**src/rtl/spi_bridge_pkg.sv**
```systemverilog
// Shared definitions for the SPI-to-register bridge: state encoding,
// command/address field layout and the default idle byte.
package spi_bridge_pkg;

    localparam int ADDR_W     = 7;
    localparam int CMD_RD_BIT = 7;
    localparam logic [7:0] IDLE_BYTE_DEFAULT = 8'hA5;

    typedef enum logic [1:0] {
        IDLE = 2'd0,
        CMD  = 2'd1,
        WR   = 2'd2,
        RD   = 2'd3
    } bridge_state_t;

    // Address arithmetic wraps naturally at ADDR_W bits.
    function automatic logic [ADDR_W-1:0] next_addr(input logic [ADDR_W-1:0] addr,
                                                    input logic              inc);
        return addr + {{(ADDR_W-1){1'b0}}, inc};
    endfunction

endpackage

```
**src/rtl/spi_reg_bridge_sync2.sv**
```systemverilog
// Two-flop synchronizer used to bring the raw SPI chip select into the clk domain.
module sync2 #(
    parameter logic RESET_VAL = 1'b1
) (
    input  logic clk,
    input  logic rst,
    input  logic d,
    output logic q
);

    logic meta;

    always_ff @(posedge clk or negedge rst) begin
        if (!rst) begin
            meta <= RESET_VAL;
            q    <= RESET_VAL;
        end else begin
            meta <= d;
            q    <= meta;
        end
    end

endmodule

```
**src/rtl/spi_reg_bridge.sv**
```systemverilog
// Bridges a byte-oriented SPI slave onto a simple register bus: first byte of a
// frame is the command (bit 7 = read, bits 6:0 = address), following bytes are data.
module spi_reg_bridge
    import spi_bridge_pkg::*;
#(
    parameter logic [7:0] IDLE_BYTE = IDLE_BYTE_DEFAULT,
    parameter bit         AUTO_INC  = 1'b1
) (
    input  logic              clk,
    input  logic              rst,
    input  logic              ssel,
    input  logic [7:0]        rx_data,
    input  logic              rx_rdy,
    output logic [7:0]        tx_data,
    output logic [ADDR_W-1:0] reg_addr,
    output logic [7:0]        reg_wdata,
    output logic              reg_we,
    output logic              reg_re,
    input  logic [7:0]        reg_rdata,
    output logic [7:0]        frame_cnt
);

    logic              ssel_sync;
    logic              frame_active;
    logic              frame_active_d;
    logic              frame_fall;
    logic [1:0]        settle_cnt;
    logic              seen_idle;

    bridge_state_t     state;
    bridge_state_t     state_next;

    logic [ADDR_W-1:0] addr;
    logic [ADDR_W-1:0] addr_next;
    logic [ADDR_W-1:0] reg_addr_next;
    logic [7:0]        wdata_next;
    logic [7:0]        tx_next;
    logic              we_next;
    logic              re_next;
    logic              rd_pend;
    logic              count_frame;

    sync2 #(
        .RESET_VAL (1'b1)
    ) u_ssel_sync (
        .clk (clk),
        .rst (rst),
        .d   (ssel),
        .q   (ssel_sync)
    );

    assign frame_active = ~ssel_sync;
    assign frame_fall   = frame_active_d & ~frame_active;

    // A frame may only start once the synchronizer has settled and shown a
    // deselected bus, so a reset released mid-frame waits for a fresh select.
    always_ff @(posedge clk or negedge rst) begin
        if (!rst) begin
            frame_active_d <= 1'b0;
            settle_cnt     <= 2'd0;
            seen_idle      <= 1'b0;
        end else begin
            frame_active_d <= frame_active;
            if (settle_cnt != 2'd2) begin
                settle_cnt <= settle_cnt + 2'd1;
            end else if (!frame_active) begin
                seen_idle <= 1'b1;
            end
        end
    end

    always_ff @(posedge clk or negedge rst) begin
        if (!rst) begin
            state <= IDLE;
        end else begin
            state <= state_next;
        end
    end

    always_comb begin
        state_next    = state;
        addr_next     = addr;
        reg_addr_next = reg_addr;
        wdata_next    = reg_wdata;
        tx_next       = tx_data;
        we_next       = 1'b0;
        re_next       = 1'b0;
        count_frame   = 1'b0;

        case (state)
            IDLE: begin
                tx_next = IDLE_BYTE;
                if (frame_active && seen_idle) begin
                    state_next = CMD;
                end
            end
            CMD: begin
                if (rx_rdy) begin
                    addr_next     = rx_data[ADDR_W-1:0];
                    reg_addr_next = rx_data[ADDR_W-1:0];
                    re_next       = rx_data[CMD_RD_BIT];
                    state_next    = rx_data[CMD_RD_BIT] ? RD : WR;
                end
            end
            WR: begin
                if (rx_rdy) begin
                    we_next       = 1'b1;
                    wdata_next    = rx_data;
                    reg_addr_next = addr;
                    addr_next     = next_addr(addr, AUTO_INC);
                end
            end
            RD: begin
                // Each received byte prefetches the next register for the following byte.
                if (rd_pend) begin
                    tx_next = reg_rdata;
                end
                if (rx_rdy) begin
                    addr_next     = next_addr(addr, AUTO_INC);
                    reg_addr_next = next_addr(addr, AUTO_INC);
                    re_next       = 1'b1;
                end
            end
            default: begin
                state_next = IDLE;
            end
        endcase

        // A byte arriving with the deselect is still processed above; only the state returns home.
        if (frame_fall) begin
            state_next  = IDLE;
            tx_next     = IDLE_BYTE;
            count_frame = (state == WR) || (state == RD);
        end
    end

    always_ff @(posedge clk or negedge rst) begin
        if (!rst) begin
            addr      <= '0;
            reg_addr  <= '0;
            reg_wdata <= 8'h00;
            reg_we    <= 1'b0;
            reg_re    <= 1'b0;
            rd_pend   <= 1'b0;
            tx_data   <= IDLE_BYTE;
            frame_cnt <= 8'h00;
        end else begin
            addr      <= addr_next;
            reg_addr  <= reg_addr_next;
            reg_wdata <= wdata_next;
            reg_we    <= we_next;
            reg_re    <= re_next;
            rd_pend   <= reg_re;
            tx_data   <= tx_next;
            if (count_frame) begin
                frame_cnt <= frame_cnt + 8'd1;
            end
        end
    end

endmodule

```
**config.mk**
```make
export PLATFORM = ihp-sg13g2
export DESIGN_NAME = spi_reg_bridge
export DESIGN_NICKNAME = d
export VERILOG_FILES = /design/src/rtl/spi_bridge_pkg.sv /design/src/rtl/spi_reg_bridge_sync2.sv /design/src/rtl/spi_reg_bridge.sv
export SDC_FILE = /design/constraint.sdc
export NUM_CORES = 1
export LEC_CHECK = 0
export ABC_AREA = 1
export BUFFER_PORTS_ARGS = -buffer_cell sg13g2_buf_4
export CORE_ASPECT_RATIO = 1.4
export CORE_MARGIN = 20
export CORE_UTILIZATION = 38
export CTS_BUF_LIST = sg13g2_buf_4
export DETAILED_ROUTE_END_ITERATION = 12
export SYNTH_ARGS = -nofsm -noshare
export SYNTH_HDL_FRONTEND = slang
export SYNTH_SLANG_ARGS = --single-unit
```
**constraint.sdc**
```tcl
create_clock -name clk -period 2.7 [get_ports clk]
set_input_delay 0.135 -clock clk [delete_from_list [all_inputs] [get_ports clk]]
set_output_delay 0.135 -clock clk [all_outputs]
set_load 0.01 [all_outputs]
```
**ihp-sg13g2_excerpts/config.mk**
```make
# Some lines of ihp-sg13g2/config.mk
# A value set with ?= is a default, which the design's own settings replace.
export DONT_USE_CELLS += \
sg13g2_lgcp_1 \
sg13g2_sighold \
sg13g2_slgcp_1 \
sg13g2_dfrbp_2
export CORE_MARGIN ?= 17.5
export PLACE_DENSITY ?= 0.65
export MIN_ROUTING_LAYER    ?= Metal2
export MAX_ROUTING_LAYER    ?= Metal5
```
**ihp-sg13g2_excerpts/tech.lef**
```lef
# Some lines of ihp-sg13g2/lef/sg13g2_tech.lef
LAYER Metal1
  TYPE ROUTING ;
  DIRECTION HORIZONTAL ;
  PITCH 0.42 ;
  WIDTH 0.16 ;
END Metal1
LAYER Metal2
  TYPE ROUTING ;
  DIRECTION VERTICAL ;
  PITCH 0.48 ;
  WIDTH 0.20 ;
END Metal2
LAYER Metal3
  TYPE ROUTING ;
  DIRECTION HORIZONTAL ;
  PITCH 0.42 ;
  WIDTH 0.20 ;
END Metal3
LAYER Metal4
  TYPE ROUTING ;
  DIRECTION VERTICAL ;
  PITCH 0.48 ;
  WIDTH 0.20 ;
END Metal4
LAYER Metal5
  TYPE ROUTING ;
  DIRECTION HORIZONTAL ;
  PITCH 0.42 ;
  WIDTH 0.20 ;
END Metal5
# Some lines of ihp-sg13g2/lef/sg13g2_stdcell.lef
SITE CoreSite
  CLASS CORE ;
  SIZE 0.48 BY 3.78 ;
END CoreSite
```
**ihp-sg13g2_excerpts/setRC.tcl**
```tcl
# Some lines of ihp-sg13g2/setRC.tcl
# Resistance in kohm and capacitance in pF, per um of wire. Final timing uses extracted values instead.
set_layer_rc -layer Metal2 -resistance 2.53519E-03 -capacitance 1.69121E-04
set_layer_rc -layer Metal3 -resistance 1.54329E-03 -capacitance 1.82832E-04
set_layer_rc -layer Metal4 -resistance 6.31424E-04 -capacitance 1.66454E-04
set_layer_rc -layer Metal5 -resistance 6.84051E-04 -capacitance 8.57431E-05
set_wire_rc -signal -resistance 2.07259E-03 -capacitance 1.73072E-04
set_wire_rc -clock -resistance 2.48603E-03 -capacitance 1.44812E-04
```
**ihp-sg13g2_excerpts/cells.lib**
```liberty
/* Excerpt of the cell library that the flow read, with its values unchanged. Cells: for some kinds
   of gate, the type with the most instances after synthesis of run 1. It also covers part of the
   worst setup path after layout of run 1. Some of that path's arcs have their delay table, with
   only the index points near the path's slews and loads. Where several tables fit an arc's edges,
   the slowest sets its delay; tables that set no delay on this path are left out. Other cells,
   attributes and tables are omitted. */
/* ihp-sg13g2/lib/sg13g2_stdcell_typ_1p20V_25C.lib */
library (sg13g2_stdcell_typ_1p20V_25C) {
  delay_model : table_lookup;
  capacitive_load_unit (1,pf);
  leakage_power_unit : "1pW";
  time_unit : "1ns";
  voltage_unit : "1V";
  nom_temperature : 25;
  nom_voltage : 1.2;
  operating_conditions (sg13g2_stdcell_typ_1p20V_25C) {
    process : 1;
    temperature : 25;
    voltage : 1.2;
  }
  lu_table_template (TIMING_DELAY_7x7ds1) {
    variable_1 : input_net_transition;
    variable_2 : total_output_net_capacitance;
  }
  cell (sg13g2_a21oi_1) {
    area : 9.072;
    cell_leakage_power : 114.477;
    pin (Y) {
      direction : "output";
      function : "!((A1*A2)+B1)";
      max_capacitance : 0.3;
    }
    pin (A1) {
      direction : "input";
      capacitance : 0.00301392;
      rise_capacitance : 0.00298592;
      fall_capacitance : 0.00304192;
    }
    pin (A2) {
      direction : "input";
      capacitance : 0.00304949;
      rise_capacitance : 0.00309582;
      fall_capacitance : 0.00300316;
    }
    pin (B1) {
      direction : "input";
      capacitance : 0.00287829;
      rise_capacitance : 0.0029488;
      fall_capacitance : 0.00280779;
    }
  }
  cell (sg13g2_a22oi_1) {
    area : 10.8486;
    pin (Y) {
      direction : "output";
      function : "!((A1*A2)+(B1*B2))";
      max_capacitance : 0.3;
      timing () {
        related_pin : "B1";
        timing_sense : negative_unate;
        timing_type : combinational;
        when : "(A1 * !A2)";
        cell_fall (TIMING_DELAY_7x7ds1) {
          index_1 ("0.0186, 0.0966, 0.174");
          index_2 ("0.001, 0.0234");
          values ( \
            "0.0392895, 0.132523", \
            "0.0650739, 0.169775", \
            "0.0807496, 0.201356" \
          );
        }
      }
    }
    pin (A1) {
      direction : "input";
      capacitance : 0.00310361;
      rise_capacitance : 0.00308057;
      fall_capacitance : 0.00312665;
    }
    pin (A2) {
      direction : "input";
      capacitance : 0.00309569;
      rise_capacitance : 0.00314706;
      fall_capacitance : 0.00304433;
    }
    pin (B1) {
      direction : "input";
      capacitance : 0.00303787;
      rise_capacitance : 0.00317505;
      fall_capacitance : 0.0029007;
    }
    pin (B2) {
      direction : "input";
      capacitance : 0.00301539;
      rise_capacitance : 0.00307879;
      fall_capacitance : 0.002952;
    }
  }
  cell (sg13g2_buf_1) {
    area : 7.2576;
    pin (X) {
      direction : "output";
      function : "A";
      max_capacitance : 0.3;
      timing () {
        related_pin : "A";
        timing_sense : positive_unate;
        timing_type : combinational;
        cell_fall (TIMING_DELAY_7x7ds1) {
          index_1 ("0.0186, 0.0966, 0.174, 0.3294");
          index_2 ("0.0234, 0.039");
          values ( \
            "0.107891, 0.142774", \
            "0.142136, 0.177085", \
            "0.163464, 0.198522", \
            "0.194589, 0.229552" \
          );
        }
      }
    }
    pin (A) {
      direction : "input";
      capacitance : 0.00226339;
      rise_capacitance : 0.00229273;
      fall_capacitance : 0.00223405;
    }
  }
  cell (sg13g2_dfrbpq_1) {
    area : 48.9888;
    cell_leakage_power : 510.516;
    pin (Q) {
      direction : "output";
      function : "IQ";
      max_capacitance : 0.3;
    }
    pin (CLK) {
      direction : "input";
      capacitance : 0.00276968;
      rise_capacitance : 0.00296935;
      fall_capacitance : 0.00253673;
    }
    pin (D) {
      direction : "input";
      capacitance : 0.00141962;
      rise_capacitance : 0.00140953;
      fall_capacitance : 0.00142972;
    }
    pin (RESET_B) {
      direction : "input";
      capacitance : 0.00508666;
      rise_capacitance : 0.00509659;
      fall_capacitance : 0.00507838;
    }
    ff (IQ,IQN) {
      clear : "RESET_B'";
      clocked_on : "CLK";
      next_state : "D";
    }
  }
  cell (sg13g2_inv_1) {
    area : 5.4432;
    cell_leakage_power : 63.0032;
    pin (Y) {
      direction : "output";
      function : "!(A)";
      max_capacitance : 0.3;
      timing () {
        related_pin : "A";
        timing_sense : negative_unate;
        timing_type : combinational;
        cell_fall (TIMING_DELAY_7x7ds1) {
          index_1 ("0.0966, 0.174");
          index_2 ("0.001, 0.0234");
          values ( \
            "0.0396842, 0.11785", \
            "0.0504068, 0.151895" \
          );
        }
      }
    }
    pin (A) {
      direction : "input";
      capacitance : 0.00286745;
      rise_capacitance : 0.0029192;
      fall_capacitance : 0.00281571;
    }
  }
  cell (sg13g2_nand2_1) {
    area : 7.2576;
    cell_leakage_power : 81.2456;
    pin (Y) {
      direction : "output";
      function : "!(A*B)";
      max_capacitance : 0.3;
    }
    pin (A) {
      direction : "input";
      capacitance : 0.00288593;
      rise_capacitance : 0.00292764;
      fall_capacitance : 0.00284422;
    }
    pin (B) {
      direction : "input";
      capacitance : 0.00297812;
      rise_capacitance : 0.00309603;
      fall_capacitance : 0.0028602;
    }
  }
  cell (sg13g2_nor2b_2) {
    area : 12.7008;
    pin (Y) {
      direction : "output";
      function : "!(A+!B_N)";
      max_capacitance : 0.6;
      timing () {
        related_pin : "A";
        timing_sense : negative_unate;
        timing_type : combinational;
        cell_rise (TIMING_DELAY_7x7ds1) {
          index_1 ("0.0186, 0.0966, 0.174");
          index_2 ("0.001, 0.0468");
          values ( \
            "0.0307219, 0.166918", \
            "0.0513053, 0.202243", \
            "0.0617032, 0.235822" \
          );
        }
      }
    }
    pin (A) {
      direction : "input";
      capacitance : 0.00567165;
      rise_capacitance : 0.00582798;
      fall_capacitance : 0.00551533;
    }
    pin (B_N) {
      direction : "input";
      capacitance : 0.00268047;
      rise_capacitance : 0.00272502;
      fall_capacitance : 0.00263592;
    }
  }
}
```
; Use of the excerpt's cells after synthesis of run 1
[synth_cells_by_type]
columns = lib_cell, count, area_um2
row1 = dfrbpq_1, 49, 2400.5
row2 = inv_1, 29, 157.9
row3 = nand2_1, 28, 203.2
row4 = a21oi_1, 19, 172.4
row5 = a22oi_1, 6, 65.1
row6 = buf_1, 4, 29.0
row7 = nor2b_2, 2, 25.4
row8 = other types (19), 83, 938.0
row9 = all cells, 220, 3991.5

; Worst setup path after layout of run 1, arc by arc
; Extracted parasitics: loads include the wires, and delays are computed at the effective capacitance, not at the whole load.
[layout_launch]
path_type = register to register
launch_clk_at_ns = 0.2324
[layout_path_arcs]
columns = lib_cell, arc, edge_in_out, wire_delay_in_ns, input_slew_ns, fanout, output_load_pF, cell_delay_ns
row1 = dfrbpq_1, CLK -> Q, rise -> rise, 0.0000, 0.0465, 6, 0.0297, 0.2524
row2 = nor2_1, A -> Y, rise -> fall, 0.0003, 0.1260, 3, 0.0160, 0.1103
row3 = nor2b_2, A -> Y, fall -> rise, 0.0002, 0.0792, 7, 0.0348, 0.1553
row4 = inv_1, A -> Y, rise -> fall, 0.0005, 0.1620, 5, 0.0171, 0.1190
row5 = buf_1, A -> X, fall -> fall, 0.0001, 0.0914, 7, 0.0318, 0.1583
row6 = buf_1, A -> X, fall -> fall, 0.0002, 0.1042, 6, 0.0255, 0.1487
row7 = a221oi_1, C1 -> Y, fall -> rise, 0.0002, 0.0855, 1, 0.0048, 0.1144
row8 = a22oi_1, B1 -> Y, rise -> fall, 0.0000, 0.1292, 1, 0.0042, 0.0876
[layout_path_end]
t_arrival_ns = 1.3798
t_required_ns = 2.8137
path_slack_ns = 1.4339

==> metrics.yaml, run 1 <==
critical_path:
  worst-path-max-fanout: 7
  cpLargestDelayFamily: "buffers and inverters"
  required_ns: 2.81
  worst_path_max_delay_cell: "dfrbpq_1"
  cp.arrival_ns: 1.38
  critPathBufInv: 3
  path_class: "flop to flop"
  crit_top_cell: "buf_1"
  cp-start-kind: "flop"
  path_cells: "nor2_1 > nor2b_2 > inv_1 > buf_1 > buf_1 > a221oi_1 > a22oi_1"
  slowest_delay_ns: 0.25
  critPathCaptureType: "flop"
clock_tree:
  post_cts_resized: 0
  numCtsBuffers: 9
  numClockSinks: 49
  h-tree-depth: 3
  cts_tree: "built"
  cts_root_buffer: "buf_4"
  clk_pin_slew_ns: 0.05
  cts.path.max_buffers: 2
  clock_latency_ns: 0.24
sta:
  clock-skew-final_ns: 0.00337
  worst_pin_slew_ns: 0.330
  finalHoldViolations: 0
  slew_viol_final: 0
  setup_viol: 0
  tns_ns: 0
  drv_fanout: 0
  fin_crit_ns: 1.27
  slew_headroom: 0.868
  max_freq_mhz: 790
  whs_ns: 0.0653
  period_share: 0.469
  rsz0062_at_grt: "no"
final_layout:
  area_growth_pct: 25.3
  drive_above_1_share: 0.244
  postLayoutCellArea_um2: 5000
  nets: 314
  final_core_util: 0.494
  num_antenna_cells: 0
  nFillCells: 584
pwr:
  power_leakage_uw: 0.352
  vdd_ir_drop_max_mv: 3.41
  power_switching_uw: 618
  swShare: 0.259
  finalPower_uw: 2390
  p_int_uw: 1770
  p_seq_frac: 0.590
  p_comb_frac: 0.286
  powerDensity_nw_per_um2: 477
  clkPwrFrac: 0.123
global_route:
  grt_pass1_wl_um: 11300
  antenna_found_initial: 0
  grt_usage: 0.0517
  grt_pass1_vias: 1692
  grt_max_degree: 9
  gr-total-overflow: 0
drt:
  finalWirelength_um: 7350
  wl_metal3_um: 3000
  drt_iter0_drc: 108
  final_antenna_net_count: 0
  vias: 1657
  metal2Wirelength_um: 4320
  wire_per_inst_um: 24.6
  dr.pass1.iters: 4
  vias_per_cell: 5.54
  metal4_wirelength_um: 25
  drc: 0
synth:
  ys_ff_latch: 49
  syn_nets: 240
  ys_types: 26
  yosysTopAreaCellShare: 0.601
  avgSynthCellArea_um2: 18.1
  yosys-top-cells-area: "dfrbpq_1, nand2_1, a21oi_1"
  yosysTopAreaCell: "dfrbpq_1"
  synth_commonest_cells: "dfrbpq_1, inv_1, nand2_1, a21oi_1"
  synth-warning-count: 1
  synth-main-ff-cell: "dfrbpq_1"
  syn_inst: 220
  yosysSeqAreaShare: 0.601
  netlist_area_um2: 3990
  synth_most_common_cell: "dfrbpq_1"
run_status:
  status: "completed"
floorplanning:
  fp-row-count: 31
  initial_core_util: 0.394
  design.die.area_um2: 20400
  ioPinCount: 53
  die_y_um: 161
  tap_cells: 0
  fp.dieW_um: 127
  coreArea_um2: 10100
place:
  hpwl_um: 5650
  gp_congestion: 0.484
  placed_cell_area_um2: 4820
  io_buffers: 52
flow_run:
  maxCapViolations: 0
hold_path:
  hold_class: "primary input to flop"
-- tightest hold or removal path, cell delays in order --
cell,delay (ns)
buf_4,0.06
nand3_1,0.04
o21ai_1,0.04
-- metal layers --
metal | vias to the layer above | part of all wire | track usage
Metal1 | 933 | - | -
Metal2 | 716 | 0.59 | 0.146
Metal3 | 8 | 0.41 | 0.0697
Metal4 | 0 | 0.0034 | 0
Metal5 | - | 0 | 0
-- area by class of cell --
type                            instances  area, um^2  share of cell area
Clock buffer                            9         131              0.0261
Clock inverter                          7        38.1             0.00762
Inverter                               32         187              0.0374
Multi-Input combinational cell        134        1370               0.273
Sequential cell                        49        2400               0.480
Timing Repair Buffer                   68         880               0.176
-- power groups by stage --
| stage | Combinational (uW) | Sequential [uW] | Clock [uW] |
|---|---|---|---|
| 2_1_floorplan | 339 | 1430 | 0 |
| 3_3_place_gp | 682 | 1420 | 0 |
| 3_5_place_dp | 690 | 1430 | 0 |
| 4_1_cts | 696 | 1410 | 307 |
| 5_1_grt | 757 | 1430 | 329 |
| 6_report | 684 | 1410 | 294 |
-- flip-flops by register name (all words and copies together), names as in the netlist, 2 cells and up --
| name | flops |
|---|---|
| frame_cnt | 8 |
| state | 2 |
| reg_addr | 7 |
| reg_wdata | 8 |
| settle_cnt | 2 |
| addr | 7 |
| tx_data | 8 |
-- metrics by stage --
step                std cells  setup WS [ns]
finish                    299           1.43
global route              299           1.33
CTS                       298           1.44
detailed placement        282           1.45
global placement          282           1.46
floorplan                 220           1.77
-- kinds of logic (layout without fill, tap and decap cells) --
kind of cell | count (synthesis) | after routing | share of synthesized area
buffers and inverters | 37 | 116 | 0.0564
and+or+nand+nor | 72 | 72 | 0.159
DFF | 49 | 49 | 0.601
xor gates and xnor gates | 9 | 9 | 0.0327
muxes | 8 | 8 | 0.0364
AOI/OAI and AO/OA | 45 | 45 | 0.114
-- layout by cell type, fill, tap and decap left out, types with 5 or more instances in the layout --
master / netlist / routed
buf_4: 0 / 61
dfrbpq_1: 49 / 49
inv_1: 29 / 36
nand2_1: 28 / 28
a21oi_1: 19 / 19
buf_1: 4 / 15
o21ai_1: 13 / 13
nand3_1: 13 / 13
nor2_1: 11 / 11
mux2_1: 8 / 8
a221oi_1: 7 / 7
xor2_1: 6 / 6
a22oi_1: 6 / 6
nand3b_1: 5 / 5
-- final timing paths --
check | from | endpoint | slack, ns | cells past startpoint
max reg2reg | state[0] | reg_addr[4] | 1.43 | 7
min reg2reg | u_ssel_sync.meta | u_ssel_sync.q | 0.20 | 0
min in group asynchronous | rst | seen_idle | 0.09 | 1
min | reg_rdata[1] | tx_data[1] | 0.07 | 3
max | state[0] | reg_addr[4] | 1.43 | 7
max in group asynchronous | rst | addr[3] | 1.90 | 4
-- repair_timing --
item,in CTS,in global routing
setup buffers,0,0
endpoints found under the hold margin,0,1
hold buffers,0,1
(Power assumes the default switching activity.)
==> inputs of run 2 (changes only) <==
ABC_AREA = 0   (was 1)
clock period = 1.25 ns   (was 2.7 ns; I/O delays follow)
==> metrics.yaml, run 2 <==
synth:
  yosys-top-cells-area: "dfrbpq_1, mux2_1, o21ai_1"
  synth-warning-count: 1  # unchanged
  netlist_area_um2: 4220  # +5.8%
  syn_nets: 251  # +4.6%
  ys_ff_latch: 49  # unchanged
  ys_types: 26  # unchanged
  synth-main-ff-cell: "dfrbpq_1"
  synth_most_common_cell: "dfrbpq_1"
  yosysTopAreaCell: "dfrbpq_1"
  yosysTopAreaCellShare: 0.568  # -0.0331
  yosysSeqAreaShare: 0.568  # -0.0331
  syn_inst: 231  # +5.0%
  synth_commonest_cells: "dfrbpq_1, inv_1, mux2_1, nor2_1, o21ai_1"
  avgSynthCellArea_um2: 18.3  # +0.78%
final_layout:
  nets: 332  # +5.7%
  reg.largest.list: "frame_cnt x8, reg_wdata x8, tx_data x8"
  num_antenna_cells: 0  # unchanged
  stdcell_count: 317  # +6.0%
  drive_above_1_share: 0.218  # -0.0265
  final_core_util: 0.496  # +0.00203
  final_cell_mix: "buf_4, dfrbpq_1, inv_1"
  area_growth_pct: 26.2
  layout_commonest_cell: "buf_4"
  postLayoutCellArea_um2: 5330  # +6.5%
critical_path:
  critPathCaptureType: "flop"
  required_ns: 1.37  # -1.44 ns
  cp-start-kind: "flop"
  startpoint: "state[0]"
  worst-path-max-fanout: 7  # unchanged
  cp.arrival_ns: 1.22  # -0.16 ns
  reg2reg_from: "state[0]"
  path_class: "flop to flop"
global_route:
  grt_pass1_vias: 1904  # +13%
  grt_usage: 0.0545  # +0.00282
  grt_max_degree: 9  # unchanged
  gr-total-overflow: 0  # unchanged
  grt_pass1_wl_um: 12400  # +10%
  antenna_found_initial: 0  # unchanged
drt:
  vias_per_cell: 5.80  # +4.7%
  dr.pass1.iters: 4  # unchanged
  wire_per_inst_um: 24.9  # +1.4%
  final_antenna_net_count: 0  # unchanged
  vias: 1840  # +11%
  drc: 0  # unchanged
  drt_iter0_drc: 83  # -23%
  finalWirelength_um: 7900  # +7.5%
floorplanning:
  fp-row-count: 32  # +3.2%
  fp.dieW_um: 129  # +2.0%
  initial_core_util: 0.393  # -0.00102
  ioPinCount: 53  # unchanged
  die_y_um: 165  # +2.2%
  tap_cells: 0  # unchanged
  design.die.area_um2: 21300  # +4.2%
  coreArea_um2: 10700  # +6.1%
sta:
  worst_pin_slew_ns: 0.291  # -0.0386 ns
  setup_viol: 0  # unchanged
  max_freq_mhz: 910  # +15%
  rsz0062_at_grt: "no"
  clock-skew-final_ns: 0.00429  # +0.000925 ns
  tns_ns: 0  # unchanged
  fin_ws_ns: 0.152  # -1.28 ns
  slew_viol_final: 0  # unchanged
  fin_crit_ns: 1.10  # -0.168 ns
  period_share: 0.879  # +0.410
  finalHoldViolations: 0  # unchanged
  drv_fanout: 0  # unchanged
  slew_headroom: 0.884  # +0.0154
clock_tree:
  cts.path.max_buffers: 2  # unchanged
  cts_root_buffer: "buf_4"
  h-tree-depth: 3  # unchanged
  clock_latency_ns: 0.23  # about the same
  postCtsSetupBuffers: 0  # unchanged
  numClockSinks: 49  # unchanged
  cts_tree: "built"
  clk_pin_slew_ns: 0.05  # about the same
  numCtsBuffers: 9  # unchanged
place:
  gp_congestion: 0.491  # +1.6%
  hpwl_um: 6240  # +10%
  place_inst: 294  # +4.3%
  io_buffers: 52  # unchanged
  place_ws_ns: 0.159  # -1.29 ns
  placed_cell_area_um2: 5050  # +4.7%
hold_path:
  holdCritStartpoint: "rx_data[7]"
  hold_class: "primary input to flop"
pwr:
  powerDensity_nw_per_um2: 915  # +92%
  power_leakage_uw: 0.369  # +4.9%
  vdd_ir_drop_max_mv: 7.92  # +130%
run_status:
  status: "completed"
flow_run:
  maxCapViolations: 0  # unchanged
==> run 2: cell types whose count changed in the layout (fill, tap and decap cells not counted), moves of 6 or more <==
cell           before  now
nand2b_1            1   10
mux2_1              8   18
nand2_1            28   15
inv_1              36   25
nor2_1             11   18
and2_1              0    6
dlygate4sd3_1       1    7
==> run 2: worst paths after layout <==
kind,end,slack (ns),cells past startpoint
worst max-delay path,reg_wdata[3],0.15,5
worst min register to register,u_ssel_sync.q,0.20,0
worst min-delay path,reg_wdata[7],0.03,2
min in group asynchronous,reg_addr[2],0.39,2
max in group asynchronous,seen_idle,0.45,4
worst max register to register,reg_wdata[3],0.15,5
==> run 2: cells by family (layout without fill, tap and decap cells) <==
kind of cell    after synthesis  in the layout  share of synthesized area
simple gates                 80             80                      0.164
buf+inv                      30            116                     0.0524
flops                        49             49                      0.568
xor+xnor                     12             12                     0.0412
compound gates               42             42                     0.0970
mux                          18             18                     0.0773
==> run 2: metal layers <==
metal / vias up / GRT usage / wire (um)
Metal5: - / 0 / 0
Metal4: 0 / 0.000664 / 248
Metal3: 45 / 0.0787 / 3270
Metal2: 804 / 0.146 / 4370
Metal1: 991 / - / -
==> run 2: per-stage QoR <==
step	hold WS (ns)	power (uW)
finish	0.0265	4880
global route	0.00408	5160
CTS	0.0101	4930
detailed placement	0.185	4290
global placement	0.184	4260
floorplan	0.113	3640
==> run 2: layout make-up <==
| type | count | area, um^2 |
|---|---|---|
| clock inverter | 7 | 38.1 |
| multi-input combinational | 152 | 1600 |
| clock buffer | 9 | 131 |
| inverter | 18 | 98.0 |
| sequential | 49 | 2400 |
| fill | 634 | 5410 |
| timing repair buffer | 82 | 1060 |
==> run 2: repair_timing <==
item                                   CTS  global route
endpoints found under the hold margin    1             7
resized for setup                        0             0
hold buffers                             1             6
==> run 2: critical path, stage by stage (launching register included) <==
cell      delay [ns]
dfrbpq_1        0.22
buf_1           0.12
nor2b_1         0.14
nand2_1         0.22
buf_4           0.16
mux2_1          0.13
==> run 2: power breakdown <==
group	internal [uW]	total (uW)	switching (uW)
combinational	730	1310	581
clock	282	628	345
sequential	2720	2940	223
==> inputs of run 3 (changes only) <==
GPL_TIMING_DRIVEN = 0   (was unset)
==> metrics.yaml, run 3 (same netlist as run 2, synthesis figures left out) <==
final_layout:
  final_core_util: 0.498  # +0.00220
  final_cell_mix: "buf_4, dfrbpq_1, inv_1"
  postLayoutCellArea_um2: 5350  # +0.44%
  reg.largest.list: "frame_cnt x8, reg_wdata x8, tx_data x8"
  num_antenna_cells: 0  # unchanged
  nets: 333  # +0.30%
  drive_above_1_share: 0.233  # +0.0150
  area_growth_pct: 26.7
  layout_commonest_cell: "buf_4"
drt:
  wire_per_inst_um: 26.5  # +6.2%
  final_antenna_net_count: 0  # unchanged
  drc: 0  # unchanged
  dr.pass1.iters: 4  # unchanged
  finalWirelength_um: 8420  # +6.6%
  vias: 1868  # +1.5%
  vias_per_cell: 5.87  # +1.2%
  drt_iter0_drc: 114  # +37%
floorplanning:
  design.die.area_um2: 21300  # unchanged
  die_y_um: 165  # unchanged
  initial_core_util: 0.393  # unchanged
  coreArea_um2: 10700  # unchanged
  fp-row-count: 32  # unchanged
  tap_cells: 0  # unchanged
  fp.dieW_um: 129  # unchanged
  ioPinCount: 53  # unchanged
sta:
  rsz0062_at_grt: "no"
  fin_ws_ns: 0.0526  # -0.0990 ns
  clock-skew-final_ns: 0.0108  # +0.00646 ns
  slew_headroom: 0.879  # -0.00448
  fin_crit_ns: 1.20  # +0.0990 ns
  period_share: 0.958  # +0.0792
  setup_viol: 0  # unchanged
  finalHoldViolations: 0  # unchanged
  drv_fanout: 0  # unchanged
  tns_ns: 0  # unchanged
  slew_viol_final: 0  # unchanged
  whs_ns: 0.0248  # -0.00168 ns
  worst_pin_slew_ns: 0.303  # +0.0112 ns
  max_freq_mhz: 835  # -8.3%
pwr:
  powerDensity_nw_per_um2: 928  # +1.4%
  vdd_ir_drop_max_mv: 6.19  # -22%
  power_leakage_uw: 0.370  # +0.24%
clock_tree:
  numClockSinks: 49  # unchanged
  clk_pin_slew_ns: 0.05  # about the same
  h-tree-depth: 3  # unchanged
  cts_root_buffer: "buf_4"
  numCtsBuffers: 9  # unchanged
  cts.path.max_buffers: 2  # unchanged
  cts_tree: "built"
  clock_latency_ns: 0.24  # about the same
global_route:
  grt_max_degree: 9  # unchanged
  grt_pass1_wl_um: 12900  # +4.2%
  gr-total-overflow: 0  # unchanged
  grt_usage: 0.0567  # +0.00214
  grt_pass1_vias: 1905  # +0.053%
  antenna_found_initial: 0  # unchanged
place:
  gp_congestion: 0.491  # about the same
  placed_cell_area_um2: 5070  # +0.40%
  io_buffers: 51  # -1.9%
  hpwl_um: 6550  # +5.0%
  place_ws_ns: -0.151  # -0.310 ns
critical_path:
  cp-start-kind: "flop"
  required_ns: 1.34  # -0.03 ns
  path_class: "flop to flop"
  critPathCaptureType: "flop"
  worst-path-max-fanout: 8  # +1
  cp.arrival_ns: 1.29  # +0.07 ns
flow_run:
  maxCapViolations: 0  # unchanged
hold_path:
  hold_class: "primary input to flop"
run_status:
  status: "completed"
## run 3: cell types whose count changed in the layout (fill, tap and decap cells not counted), sizes merged
cell and change:
dlygate4sd3 -3, buf +4
## run 3: critical path: stages (launching register included)
cell,delay (ns)
dfrbpq_1,0.20
buf_8,0.08
buf_4,0.10
and4_1,0.16
buf_8,0.09
nand3_1,0.09
buf_4,0.11
xor2_1,0.09
a221oi_1,0.14
## run 3: metal layers
metal	track usage	wire [um]
Metal5	0	0
Metal4	0	200
Metal3	0.0835	3480
Metal2	0.151	4730
## run 3: timing repair
item                                    in CTS  in global routing
endpoints found under the setup margin      12                 10
resized for setup                            6                  5
setup buffers                                2                  0
pin swaps                                    1                  1
hold buffers                                 2                  2
endpoints found under the hold margin        2                  2
## run 3: cell type report
type / count / area (um^2)
Buffer: 12 / 127
Multi-Input combinational cell: 152 / 1600
Clock inverter: 7 / 38.1
Timing Repair Buffer: 71 / 954
Sequential cell: 49 / 2400
Clock buffer: 9 / 131
Fill cell: 630 / 5390
Inverter: 18 / 98.0
## run 3: path summary, 6_finish.rpt
path                                  to        startpoint  cells past startpoint  slack, ns
max                          reg_addr[6]           addr[0]                      8       0.05
min                         reg_wdata[7]        rx_data[7]                      2       0.02
max reg2reg                  reg_addr[6]           addr[0]                      8       0.05
min reg2reg                u_ssel_sync.q  u_ssel_sync.meta                      0       0.21
max in group asynchronous  u_ssel_sync.q               rst                      3       0.71
min in group asynchronous         reg_we               rst                      2       0.17
## run 3: report_power, final
part	internal, uW	switching [uW]	total [uW]
registers	2720	224	2940
clock network	282	355	637
logic	782	609	1390
total	3780	1190	4970
## run 3: stage by stage
stage,total power [uW],instances
6_report,4970,318
3_3_place_gp,4280,282
4_1_cts,5010,316
2_1_floorplan,3640,231
5_1_grt,5230,318
3_5_place_dp,4330,296
